**src/rtl/fifo_pkt_writer_if.sv**
```systemverilog
// fifo_pkt_writer_if: bundles the upstream payload stream, the downstream FIFO
// write port and the status outputs of fifo_pkt_writer.
//   upstream : i_s_valid, o_s_ready, i_s_data, i_s_last
//   fifo     : i_full, o_wren, o_dataW
//   status   : o_busy, o_trunc, o_pkt_cnt
// Modport slave is the framer's view; master is the view of the logic around it.
interface fifo_pkt_writer_if #(
  parameter int unsigned g_width = 8
);
  logic               i_s_valid;
  logic               o_s_ready;
  logic [g_width-1:0] i_s_data;
  logic               i_s_last;
  logic               i_full;
  logic               o_wren;
  logic [g_width-1:0] o_dataW;
  logic               o_busy;
  logic               o_trunc;
  logic [15:0]        o_pkt_cnt;

  modport slave (
    input  i_s_valid, i_s_data, i_s_last, i_full,
    output o_s_ready, o_wren, o_dataW, o_busy, o_trunc, o_pkt_cnt
  );

  modport master (
    output i_s_valid, i_s_data, i_s_last, i_full,
    input  o_s_ready, o_wren, o_dataW, o_busy, o_trunc, o_pkt_cnt
  );
endinterface

```
**src/rtl/fifo_pkt_writer.sv**
```systemverilog
// fifo_pkt_writer: wraps each upstream packet into a frame written to a FIFO:
//   HDR (g_sof), payload words..., LEN (payload word count), CHK (XOR of payload).
// Packets longer than g_max_len are cut; the cut frame is closed with LEN/CHK,
// o_trunc pulses once, and the remaining words start a new frame.
// Ports:
//   i_clkW   - write-domain clock, rising edge
//   i_arstnW - asynchronous active-low reset
//   bus      - fifo_pkt_writer_if.slave (upstream stream, FIFO write port, status)
module fifo_pkt_writer #(
  parameter int unsigned g_width   = 8,
  parameter int unsigned g_max_len = 64,
  parameter logic [31:0] g_sof     = 32'hA5
) (
  input  logic                  i_clkW,
  input  logic                  i_arstnW,
  fifo_pkt_writer_if.slave      bus
);

  localparam logic [g_width-1:0] SOF    = g_sof[g_width-1:0];
  localparam logic [g_width-1:0] MAX_M1 = g_width'(g_max_len - 1);

  typedef enum logic [1:0] {
    S_IDLE,
    S_DATA,
    S_LEN,
    S_CHK
  } state_t;

  state_t             state_q, state_d;
  logic [g_width-1:0] cnt_q, cnt_d;
  logic [g_width-1:0] chk_q, chk_d;
  logic [15:0]        pkt_cnt_q, pkt_cnt_d;
  logic               trunc_q, trunc_d;

  logic               wren;
  logic               s_ready;
  logic [g_width-1:0] data_w;
  logic               at_max;

  assign at_max = (cnt_q == MAX_M1);

  always_ff @(posedge i_clkW or negedge i_arstnW) begin
    if (!i_arstnW) begin
      state_q   <= S_IDLE;
      cnt_q     <= '0;
      chk_q     <= '0;
      pkt_cnt_q <= '0;
      trunc_q   <= 1'b0;
    end else begin
      state_q   <= state_d;
      cnt_q     <= cnt_d;
      chk_q     <= chk_d;
      pkt_cnt_q <= pkt_cnt_d;
      trunc_q   <= trunc_d;
    end
  end

  always_comb begin
    state_d   = state_q;
    cnt_d     = cnt_q;
    chk_d     = chk_q;
    pkt_cnt_d = pkt_cnt_q;
    trunc_d   = 1'b0;
    wren      = 1'b0;
    s_ready   = 1'b0;
    data_w    = '0;

    case (state_q)
      S_IDLE: begin
        // HDR is only emitted once a payload word is actually waiting.
        if (bus.i_s_valid && !bus.i_full) begin
          wren    = 1'b1;
          data_w  = SOF;
          cnt_d   = '0;
          chk_d   = '0;
          state_d = S_DATA;
        end
      end
      S_DATA: begin
        s_ready = !bus.i_full;
        if (bus.i_s_valid && !bus.i_full) begin
          wren   = 1'b1;
          data_w = bus.i_s_data;
          cnt_d  = cnt_q + 1'b1;
          chk_d  = chk_q ^ bus.i_s_data;
          if (bus.i_s_last || at_max) begin
            state_d = S_LEN;
          end
          // Pulse only when the length limit, not the packet end, closes the frame.
          trunc_d = at_max && !bus.i_s_last;
        end
      end
      S_LEN: begin
        if (!bus.i_full) begin
          wren    = 1'b1;
          data_w  = cnt_q;
          state_d = S_CHK;
        end
      end
      S_CHK: begin
        if (!bus.i_full) begin
          wren      = 1'b1;
          data_w    = chk_q;
          pkt_cnt_d = pkt_cnt_q + 16'd1;
          state_d   = S_IDLE;
        end
      end
      default: begin
        state_d = S_IDLE;
      end
    endcase
  end

  assign bus.o_wren    = wren;
  assign bus.o_dataW   = data_w;
  assign bus.o_s_ready = s_ready;
  assign bus.o_busy    = (state_q != S_IDLE);
  assign bus.o_trunc   = trunc_q;
  assign bus.o_pkt_cnt = pkt_cnt_q;

endmodule

```
**src/flat_wrapper.sv**
```systemverilog
// flat-port wrapper written by rule: the top's interface ports become plain ports
module fifo_pkt_writer_flat 
#(
  parameter int unsigned g_width   = 8,
  parameter int unsigned g_max_len = 64,
  parameter logic [31:0] g_sof     = 32'hA5
)
  (i_clkW, i_arstnW, bus_i_s_valid, bus_i_s_data, bus_i_s_last, bus_i_full, bus_o_s_ready, bus_o_wren, bus_o_dataW, bus_o_busy, bus_o_trunc, bus_o_pkt_cnt);
  fifo_pkt_writer_if #(.g_width(g_width)) bus_i ();
  input  logic i_clkW;
  input  logic i_arstnW;
  input wire logic [$bits(bus_i.i_s_valid)-1:0] bus_i_s_valid;
  input wire logic [$bits(bus_i.i_s_data)-1:0] bus_i_s_data;
  input wire logic [$bits(bus_i.i_s_last)-1:0] bus_i_s_last;
  input wire logic [$bits(bus_i.i_full)-1:0] bus_i_full;
  output wire logic [$bits(bus_i.o_s_ready)-1:0] bus_o_s_ready;
  output wire logic [$bits(bus_i.o_wren)-1:0] bus_o_wren;
  output wire logic [$bits(bus_i.o_dataW)-1:0] bus_o_dataW;
  output wire logic [$bits(bus_i.o_busy)-1:0] bus_o_busy;
  output wire logic [$bits(bus_i.o_trunc)-1:0] bus_o_trunc;
  output wire logic [$bits(bus_i.o_pkt_cnt)-1:0] bus_o_pkt_cnt;
  assign bus_i.i_s_valid = bus_i_s_valid;
  assign bus_i.i_s_data = bus_i_s_data;
  assign bus_i.i_s_last = bus_i_s_last;
  assign bus_i.i_full = bus_i_full;
  assign bus_o_s_ready = bus_i.o_s_ready;
  assign bus_o_wren = bus_i.o_wren;
  assign bus_o_dataW = bus_i.o_dataW;
  assign bus_o_busy = bus_i.o_busy;
  assign bus_o_trunc = bus_i.o_trunc;
  assign bus_o_pkt_cnt = bus_i.o_pkt_cnt;
  fifo_pkt_writer #(.g_width(g_width), .g_max_len(g_max_len), .g_sof(g_sof)) u_core (.i_clkW(i_clkW), .i_arstnW(i_arstnW), .bus(bus_i));
endmodule
```
**config.mk**
```make
export PLATFORM = ihp-sg13g2
export DESIGN_NAME = fifo_pkt_writer_flat
export DESIGN_NICKNAME = d
export VERILOG_FILES = /design/src/rtl/fifo_pkt_writer_if.sv /design/src/rtl/fifo_pkt_writer.sv /design/src/flat_wrapper.sv
export SDC_FILE = /design/constraint.sdc
export NUM_CORES = 1
export LEC_CHECK = 0
export BUFFER_PORTS_ARGS = -buffer_cell sg13g2_buf_2
export CAP_MARGIN = 20
export CORE_ASPECT_RATIO = 0.6
export CORE_MARGIN = 24
export CORE_UTILIZATION = 45
export CTS_CLUSTER_SIZE = 5
export DETAILED_ROUTE_END_ITERATION = 6
export GPL_ROUTABILITY_DRIVEN = 0
export PLACE_DENSITY = 0.68
export SETUP_SLACK_MARGIN = 0.15
export SLEW_MARGIN = 30
export SYNTH_ARGS = -nofsm -noshare
export SYNTH_HDL_FRONTEND = slang
export SYNTH_SLANG_ARGS = --single-unit
```
**constraint.sdc**
```tcl
create_clock -name i_clkW -period 1.63 [get_ports i_clkW]
set_clock_uncertainty 0.15 [all_clocks]
set_input_delay 0.163 -clock i_clkW [delete_from_list [all_inputs] [get_ports i_clkW]]
set_output_delay 0.163 -clock i_clkW [all_outputs]
set_load 0.05 [all_outputs]
```
==> results.yml, run 1 <==
worst_setup_path:
  most_used_cell_cp: "buf_4"
  critical_path.max_fanout: 8
  rr_endpoint: "u_core.bus.o_pkt_cnt[12]$_DFFE_PN0P_"
  reg2reg_from: "u_core.bus.o_pkt_cnt[0]$_DFFE_PN0P_"
  ff2ff_path_depth: 4
  critPathMaxStageDelay_ns: 0.21
  worst_path_max_delay_cell: "dfrbpq_2"
  worstSetupEndpointType: "primary output"
  rrSetupSlack_ns: 0.30
  cp-start-kind: "flop"
  critical_path.cell_chain: "buf_4 -> nor2_2 -> buf_2 -> a21oi_1 -> o21ai_1 -> buf_4"
  cp.required_ns: 1.32
  path_class: "reg2out"
  arrival_ns: 1.11
detailed_routing:
  route.detailed.vias_per_inst: 6.12
  drt_pre_antenna_iters: 6
  drt_first_iter_violations: 154
  finalWirelength_um: 7110
  wl_per_cell_um: 24.9
  detailroute.wirelength.metal3_um: 3300
  detail_route.drc_violations: 0
  routedLengthmetal2_um: 3560
  final_ant_viol_nets: 0
  detailroute.wirelength.metal4_um: 251
  via_count: 1745
synth:
  ys_seq_area_frac: 0.506
  post_synth_mux_area_share: 0
  synth_cell_types: 23
  synthesis.area_sq_um: 3390
  synthSimpleGateAreaFrac: 0.238
  yosys.area_share.xor_xnor: 0.0900
  avgSynthCellArea_sq_um: 15.9
  synth.ff_latch_count: 35
  synth.area.top_cells: "dfrbpq_1, xnor2_1, o21ai_1, nor2_1, nor4_1"
  syn_nets: 226
  synth_largest_area_cell: "dfrbpq_1"
  synth.yosys.warnings: 1
  compound_cell_area_share_of_the_yosys_netlist: 0.116
  synth_top_cell_area_share: 0.506
  synth_comb_area_leader: "simple AND/OR/NAND/NOR gates"
  netlist_instances: 213
cells_and_area:
  area_delta_synth_final_pct: 23.3
  nets: 295
  multi_input_comb_area_sq_um: 1510
  register_area_sq_um: 1720
  finish.utilization: 0.581
  final_cell_mix: "buf_2, dfrbpq_1, o21ai_1"
  instances_no_fill: 285
  antenna-diode-count: 0
  final_layout_size_suffix_gt1_frac: 0.232
  nFillCells: 403
  mostFrequentLayoutCell: "buf_2"
timing:
  period_share: 0.873
  maxSlewViolCount: 0
  finalHoldViolCount: 0
  slew-limit-headroom: 0.853
  grt_setup_unrepaired: "yes"
  tns_ns: 0
  final_setup_viols: 0
  period_needed_ns: 1.42
  drv_fanout: 0
  fin_ws_ns: 0.208
  clock.fmax_mhz: 703
  worst_pin_slew_ns: 0.368
flow_run:
  maxCapViolations: 0
grt:
  grt_first_pass_wirelength_um: 11200
  gr-usage-all-layers: 0.0540
  grt_antenna_before_repair: 0
  via_count_of_the_first_global_routing_pass: 1785
  overflow: 0
  grt_max_degree: 9
die:
  num_rows: 17
  ios: 41
  die-width_um: 160
  starting_utilization_of_the_core_area: 0.471
  overall_die_height_um: 115
  design.core.area_sq_um: 7190
  tapCellCount: 0
  die_area_sq_um: 18400
power_and_ir_drop:
  post-layout-total-power_w: 0.00290
  sw_frac_of_total: 0.312
  cellLeakagePower_nw: 209
  power.sequential.fraction: 0.560
  power.clock.fraction: 0.142
  net-switching-power_w: 0.000904
  intPower_w: 0.00200
  p_per_area_nw_per_um2: 695
  share_of_total_power_in_combinational_logic: 0.298
  vdd_drop_max_mv: 6.60
clock_tree:
  clockRootBuffer: "buf_4"
  clock_latency_ns: 0.22
  numClockSinks: 35
  numCtsBuffers: 9
  clock_transition_at_path_regs_ns: 0.04
  htree_num_levels: 3
  cts.path.max_buffers: 2
  cts_tree: "done"
place:
  place.port_buffers: 40
  dp.cells: 262
  detailed_place_hpwl_um: 5530
  post-place-ws_ns: 0.212
hold_path:
  holdCritPathClass: "in2async"
run_status:
  outcome: "complete, no violations"
==> timing repair <==
item / CTS / global route
gates cloned: 0 / 0
setup buffers: 1 / 4
pin swaps: 0 / 2
endpoints found under the hold margin: 4 / 0
setup endpoints to repair: 8 / 8
hold buffers: 4 / 0
gates resized for setup: 14 / 12
==> critical path: cells and delay by family (launching register included) <==
kind / cells / cell delay (ns)
buf+inv: 3 / 0.41
flops: 1 / 0.21
compound gates: 2 / 0.18
simple gates: 1 / 0.09
==> worst max path at each step <==
stage               slack, ns  cells past startpoint             end                     startpoint
floorplan                0.21                      5  bus_o_dataW[4]  u_core.state_q[1]$_DFFE_PN0P_
global placement         0.24                      6  bus_o_dataW[3]  u_core.state_q[1]$_DFFE_PN0P_
detailed placement       0.21                      6  bus_o_dataW[4]  u_core.state_q[1]$_DFFE_PN0P_
finish                   0.21                      6  bus_o_dataW[0]  u_core.state_q[1]$_DFFE_PN0P_
CTS                      0.14                      6  bus_o_dataW[4]  u_core.state_q[1]$_DFFE_PN0P_
global route             0.11                      6  bus_o_dataW[6]  u_core.state_q[1]$_DFFE_PN0P_
==> power by group through the flow <==
| stage | clock network (W) | registers [W] | logic [W] |
|---|---|---|---|
| 6_report | 0.000412 | 0.00162 | 0.000865 |
| 5_1_grt | 0.000466 | 0.00165 | 0.000950 |
| 4_1_cts | 0.000421 | 0.00162 | 0.000831 |
| 3_5_place_dp | 0 | 0.00163 | 0.000789 |
| 3_3_place_gp | 0 | 0.00163 | 0.000778 |
| 2_1_floorplan | 0 | 0.00165 | 0.000496 |
==> layer usage <==
layer / global-route usage / part of all wire / up-vias
Metal5: 0 / 0 / -
Metal2: 0.130 / 0.50 / 794
Metal4: 0.00129 / 0.035 / 0
Metal3: 0.0906 / 0.46 / 49
Metal1: - / - / 902
==> through the flow <==
step	area [sq um]	hold slack [ns]
3_3_place_gp	3820	0.120
3_5_place_dp	3820	0.123
6_report	4170	0.0434
5_1_grt	4170	0.0261
4_1_cts	4100	0.0354
2_1_floorplan	3390	0.0689
==> final cells by class <==
class / count / share of cell area
flip-flops and latches: 35 / 0.412
clock inverters: 5 / 0.00652
clock buffers: 9 / 0.0313
repair buffers: 69 / 0.167
inverters: 16 / 0.0213
multi-input cells: 151 / 0.362
==> cells by family (layout without fill, tap and decap cells) <==
kind of cell,count (synthesis),in the layout
AND/OR/NAND/NOR,89,89
AO/OA/AOI/OAI,41,41
XOR/XNOR,21,21
flip-flops,35,35
buffers and inverters,27,99
==> cell usage after synthesis <==
master    count
inv_1        16
nor2b_1       2
or2_1         2
and3_1        2
xnor2_1      17
nand2b_2      1
nor2_1       23
nand2b_1      3
nand4_1       9
a21oi_1       6
nor3_1        3
dfrbpq_1     35
buf_1        10
buf_2         1
and2_1        4
xor2_1        4
nor4_1       11
o21ai_1      24
nand3b_1      1
nand2_1      14
nor4_2        1
nand3_1      13
a22oi_1      11
==> state kept, by name (all words and copies together), names as in the netlist <==
register,flops
u_core.bus.o_pkt_cnt,16
u_core.chk_q,8
u_core.cnt_q,8
u_core.state_q,2
u_core.bus.o_trunc,1
(Power assumes the default switching activity.)
==> run 2, diff against run 1 <==
Settings changed: CORE_MARGIN 24 to not set.
==> run 2 against run 1 <==
- flip-flop and latch count unchanged
- first-iteration DRC count down 31%
- setup slack worse by 0.017 ns
- worst hold slack worse by 0.019 ns
- die area down 18%
- critical path type unchanged
- largest cell class unchanged
- highest routed layer unchanged
==> results.yml, run 2 (same netlist as run 1, synthesis figures left out) <==
die:
  num_rows: 17
  tapCellCount: 0
  design.core.area_sq_um: 7160
  ios: 41
  die-width_um: 147
  starting_utilization_of_the_core_area: 0.473
  overall_die_height_um: 102
  die_area_sq_um: 15000
cells_and_area:
  register_area_sq_um: 1720
  final_cell_mix: "buf_2, buf_1, dfrbpq_1"
  area_delta_synth_final_pct: 28.4
  nFillCells: 375
  nets: 314
  multi_input_comb_area_sq_um: 1520
  mostFrequentLayoutCell: "buf_2"
  final_layout_size_suffix_gt1_frac: 0.224
  largest_reg_flops: 16
  antenna-diode-count: 0
  instances_no_fill: 304
power_and_ir_drop:
  vdd_drop_max_mv: 8.16
  post-layout-total-power_w: 0.00294
  net-switching-power_w: 0.000919
  sw_frac_of_total: 0.312
  cellLeakagePower_nw: 202
  power.sequential.fraction: 0.553
  intPower_w: 0.00202
  share_of_total_power_in_combinational_logic: 0.307
  p_per_area_nw_per_um2: 677
  power.clock.fraction: 0.139
run_status:
  outcome: "complete, no violations"
timing:
  period_needed_ns: 1.44
  fin_ws_ns: 0.191
  final.hold.worst_slack_ns: 0.0249
  tns_ns: 0
  finalHoldViolCount: 0
  clock.fmax_mhz: 695
  worst_pin_slew_ns: 0.391
  drv_fanout: 0
  period_share: 0.883
  grt_setup_unrepaired: "yes"
  maxSlewViolCount: 0
  final_setup_viols: 0
  slew-limit-headroom: 0.844
worst_setup_path:
  path_class: "reg2out"
  cp.required_ns: 1.32
  cp-endpoint: "bus_o_dataW[6]"
  critical_path.max_fanout: 8
  reg2reg_from: "u_core.state_q[1]$_DFFE_PN0P_"
  arrival_ns: 1.13
  cp-start-kind: "flop"
  rr_endpoint: "u_core.bus.o_pkt_cnt[15]$_DFFE_PN0P_"
  rrSetupSlack_ns: 0.25
  worstSetupEndpointType: "primary output"
  ff2ff_path_depth: 7
  cp-startpoint: "u_core.state_q[1]$_DFFE_PN0P_"
clock_tree:
  cts.path.max_buffers: 2
  clockRootBuffer: "buf_4"
  clock_latency_ns: 0.22
  cts_tree: "done"
  clock_transition_at_path_regs_ns: 0.04
  numCtsBuffers: 9
  htree_num_levels: 3
  numClockSinks: 35
grt:
  via_count_of_the_first_global_routing_pass: 1833
  grt_first_pass_wirelength_um: 11200
  grt_antenna_before_repair: 0
  grt_max_degree: 9
  overflow: 0
  gr-usage-all-layers: 0.0663
detailed_routing:
  detailroute.wirelength.metal3_um: 3230
  detailroute.wirelength.metal4_um: 249
  final_ant_viol_nets: 0
  routedLengthmetal2_um: 3610
  via_count: 1810
  drt_first_iter_violations: 106
  finalWirelength_um: 7090
  drt_pre_antenna_iters: 4
  route.detailed.vias_per_inst: 5.95
  detail_route.drc_violations: 0
  wl_per_cell_um: 23.3
place:
  detailed_place_hpwl_um: 5320
  post-place-ws_ns: 0.202
  place.port_buffers: 40
  dp.cells: 263
flow_run:
  maxCapViolations: 0
hold_path:
  holdCritPathClass: "in2async"
==> run 2: power groups by stage <==
stage                     clock (W)  combinational, W  sequential (W)
after floorplan                   0          0.000496         0.00165
final                      0.000410          0.000905         0.00163
after global placement            0          0.000757         0.00164
after CTS                  0.000419          0.000808         0.00163
after detailed placement          0          0.000774         0.00164
after global routing       0.000459          0.000986         0.00165
==> run 2: what timing repair did <==
item / 4_1_cts / 5_1_grt
resized for setup: 12 / 16
setup buffers: 2 / 21
hold buffers: 4 / 0
pin swaps: 0 / 8
endpoints found under the hold margin: 4 / 0
endpoints found under the setup margin: 8 / 10
cloned: 0 / 0
==> run 2: worst max-delay path, stage by stage (launching register included) <==
cell	delay, ns
dfrbpq_2	0.22
nor2b_2	0.16
buf_8	0.12
buf_8	0.07
a22oi_1	0.06
o21ai_1	0.12
buf_4	0.16
==> run 2: stage by stage <==
step / area [sq um] / util
CTS: 4100 / 0.573
global route: 4350 / 0.608
detailed placement: 3820 / 0.534
global placement: 3820 / 0.534
finish: 4350 / 0.608
floorplan: 3390 / -
==> run 2: worst min path at each step <==
stage | from | end | slack [ns]
2_1_floorplan | bus_i_s_last | u_core.bus.o_trunc$_DFF_PN0_ | 0.07
3_3_place_gp | u_core.bus.o_pkt_cnt[15]$_DFFE_PN0P_ | u_core.bus.o_pkt_cnt[15]$_DFFE_PN0P_ | 0.12
3_5_place_dp | u_core.bus.o_pkt_cnt[15]$_DFFE_PN0P_ | u_core.bus.o_pkt_cnt[15]$_DFFE_PN0P_ | 0.12
5_1_grt | i_arstnW | u_core.cnt_q[1]$_DFFE_PN0P_ | 0.005
6_report | i_arstnW | u_core.cnt_q[1]$_DFFE_PN0P_ | 0.02
4_1_cts | bus_i_s_data[7] | u_core.chk_q[7]$_DFFE_PN0P_ | 0.02
==> run 2: routing by layer <==
metal,vias to the layer above,GRT usage,part of all wire
Metal1,949,-,-
Metal2,806,0.162,0.51
Metal3,55,0.110,0.46
Metal4,0,0,0.035
Metal5,-,0,0
==> run 2: layout make-up <==
class / count / area share
multi-input combinational: 151 / 0.350
sequential: 35 / 0.395
clock inverter: 5 / 0.00626
clock buffer: 9 / 0.0301
timing repair buffer: 88 / 0.198
inverter: 16 / 0.0200
==> run 3, diff against run 2 <==
Settings changed: BUFFER_PORTS_ARGS -buffer_cell sg13g2_buf_2 to not set, CORE_ASPECT_RATIO 0.6 to not set, CORE_UTILIZATION 45 to 61, DONT_BUFFER_PORTS set to 1, PLACE_DENSITY 0.68 to 0.82.
==> run 3 against run 2 <==
- wire length is 4.9% lower
- core utilization increased by 16 points
- first-iteration DRC count increased by 44%
- setup slack better by 0.049 ns
- die area is 20% lower
- sequential power about the same
- total power shrank 1.9%
- clock power about the same
- register-to-register slack improved by 0.05 ns
- maximum frequency rose by 3.5%
- sequential share of layout area is 2.4 points higher
- design area shrank 5.7%
==> results.yml, run 3 (same netlist as run 1, synthesis figures left out) <==
cells_and_area:
  postLayoutCellArea_sq_um: 4100
  largest_reg_flops: 16
  final_cell_mix: "dfrbpq_1, buf_1, o21ai_1"
  area_delta_synth_final_pct: 21.1
  nFillCells: 207
  mostFrequentLayoutCell: "dfrbpq_1"
  antenna-diode-count: 0
  final_layout_size_suffix_gt1_frac: 0.0993
  nets: 282
clock_tree:
  clockRootBuffer: "buf_4"
  clock_latency_ns: 0.22
  numCtsBuffers: 9
  clock_transition_at_path_regs_ns: 0.04
  cts.path.max_buffers: 2
  cts_tree: "done"
  numClockSinks: 35
  htree_num_levels: 3
timing:
  maxSlewViolCount: 0
  tns_ns: 0
  finalHoldViolCount: 0
  period_needed_ns: 1.39
  drv_fanout: 0
  period_share: 0.853
  fin_ws_ns: 0.240
  clock.fmax_mhz: 719
  slew-limit-headroom: 0.819
  final.hold.worst_slack_ns: 0.0251
  final_setup_viols: 0
  grt_setup_unrepaired: "yes"
  worst_pin_slew_ns: 0.455
hold_path:
  worstHoldStart: "bus_i_full"
  holdCritPathClass: "in2reg"
  whs_endpoint: "u_core.state_q[1]$_DFFE_PN0P_"
  min_delay_path_depth: 3
die:
  die-width_um: 110
  tapCellCount: 0
  overall_die_height_um: 110
  num_rows: 19
  ios: 41
  design.core.area_sq_um: 5310
  starting_utilization_of_the_core_area: 0.638
  die_area_sq_um: 12000
detailed_routing:
  final_ant_viol_nets: 0
  wl_per_cell_um: 24.8
  drt_first_iter_violations: 153
  via_count: 1751
  route.detailed.vias_per_inst: 6.44
  drt_pre_antenna_iters: 4
  finalWirelength_um: 6740
  detail_route.drc_violations: 0
power_and_ir_drop:
  post-layout-total-power_w: 0.00289
  cellLeakagePower_nw: 107
  vdd_drop_max_mv: 4.27
  p_per_area_nw_per_um2: 704
worst_setup_path:
  rr_endpoint: "u_core.bus.o_pkt_cnt[12]$_DFFE_PN0P_"
  cp.required_ns: 1.32
  cp-start-kind: "flop"
  reg2reg_from: "u_core.bus.o_pkt_cnt[2]$_DFFE_PN0P_"
  ff2ff_path_depth: 4
  critical_path.max_fanout: 7
  arrival_ns: 1.08
  path_class: "reg2out"
  worstSetupEndpointType: "primary output"
  rrSetupSlack_ns: 0.30
run_status:
  outcome: "complete, no violations"
grt:
  grt_max_degree: 36
  via_count_of_the_first_global_routing_pass: 1637
  grt_antenna_before_repair: 0
  grt_first_pass_wirelength_um: 10800
  overflow: 0
  gr-usage-all-layers: 0.0810
place:
  placement.cell_area_sq_um: 3660
  detailed_place_hpwl_um: 4800
  post-place-ws_ns: 0.283
  place.port_buffers: 0
flow_run:
  maxCapViolations: 0
==> run 3: layout make-up <==
| type | instances | area, sq um | share of cell area |
|---|---|---|---|
| Sequential cell | 35 | 1720 | 0.419 |
| Multi-Input combinational cell | 151 | 1510 | 0.367 |
| Timing Repair Buffer | 56 | 630 | 0.154 |
| Clock buffer | 9 | 131 | 0.0319 |
| Inverter | 16 | 88.9 | 0.0217 |
| Clock inverter | 5 | 27.2 | 0.00664 |
==> run 3: how the worst max path moves through the flow <==
| stage | end | slack [ns] | depth (start not counted) | start |
|---|---|---|---|---|
| floorplan | bus_o_dataW[4] | 0.21 | 5 | u_core.state_q[1]$_DFFE_PN0P_ |
| global placement | bus_o_dataW[0] | 0.33 | 7 | bus_i_full |
| detailed placement | bus_o_dataW[6] | 0.28 | 5 | u_core.state_q[1]$_DFFE_PN0P_ |
| CTS | bus_o_dataW[0] | 0.17 | 6 | u_core.state_q[1]$_DFFE_PN0P_ |
| global route | bus_o_dataW[1] | 0.14 | 5 | u_core.state_q[1]$_DFFE_PN0P_ |
| finish | bus_o_dataW[2] | 0.24 | 5 | u_core.state_q[1]$_DFFE_PN0P_ |
==> run 3: critical path: stages (launching register included) <==
cell,delay (ns)
dfrbpq_2,0.22
nor2b_2,0.15
and2_1,0.18
a22oi_1,0.09
o21ai_1,0.08
buf_8,0.13
==> run 3: power breakdown <==
group,switching (W),total [W],internal [W]
clock network,0.000202,0.000413,0.000211
logic,0.000563,0.000874,0.000311
registers,0.000138,0.00160,0.00146
==> run 3: through the flow <==
step	std cells	utilization
6_report	272	0.772
3_5_place_dp	236	0.690
2_1_floorplan	213	-
3_3_place_gp	236	0.690
4_1_cts	263	0.757
5_1_grt	272	0.772
==> run 3: timing repair <==
action / in CTS / in global routing
endpoints found under the setup margin: 8 / 9
resized for setup: 2 / 6
setup buffers: 2 / 3
pin swaps: 0 / 1
hold buffers: 11 / 0
endpoints found under the hold margin: 46 / 0
==> run 3: routing by layer <==
layer	part of all wire	GRT usage	routed length [um]	vias up
Metal5	0.00030	0	2	-
Metal4	0.059	0.00121	397	2
Metal3	0.39	0.103	2630	93
Metal2	0.55	0.238	3710	773
Metal1	-	-	-	883
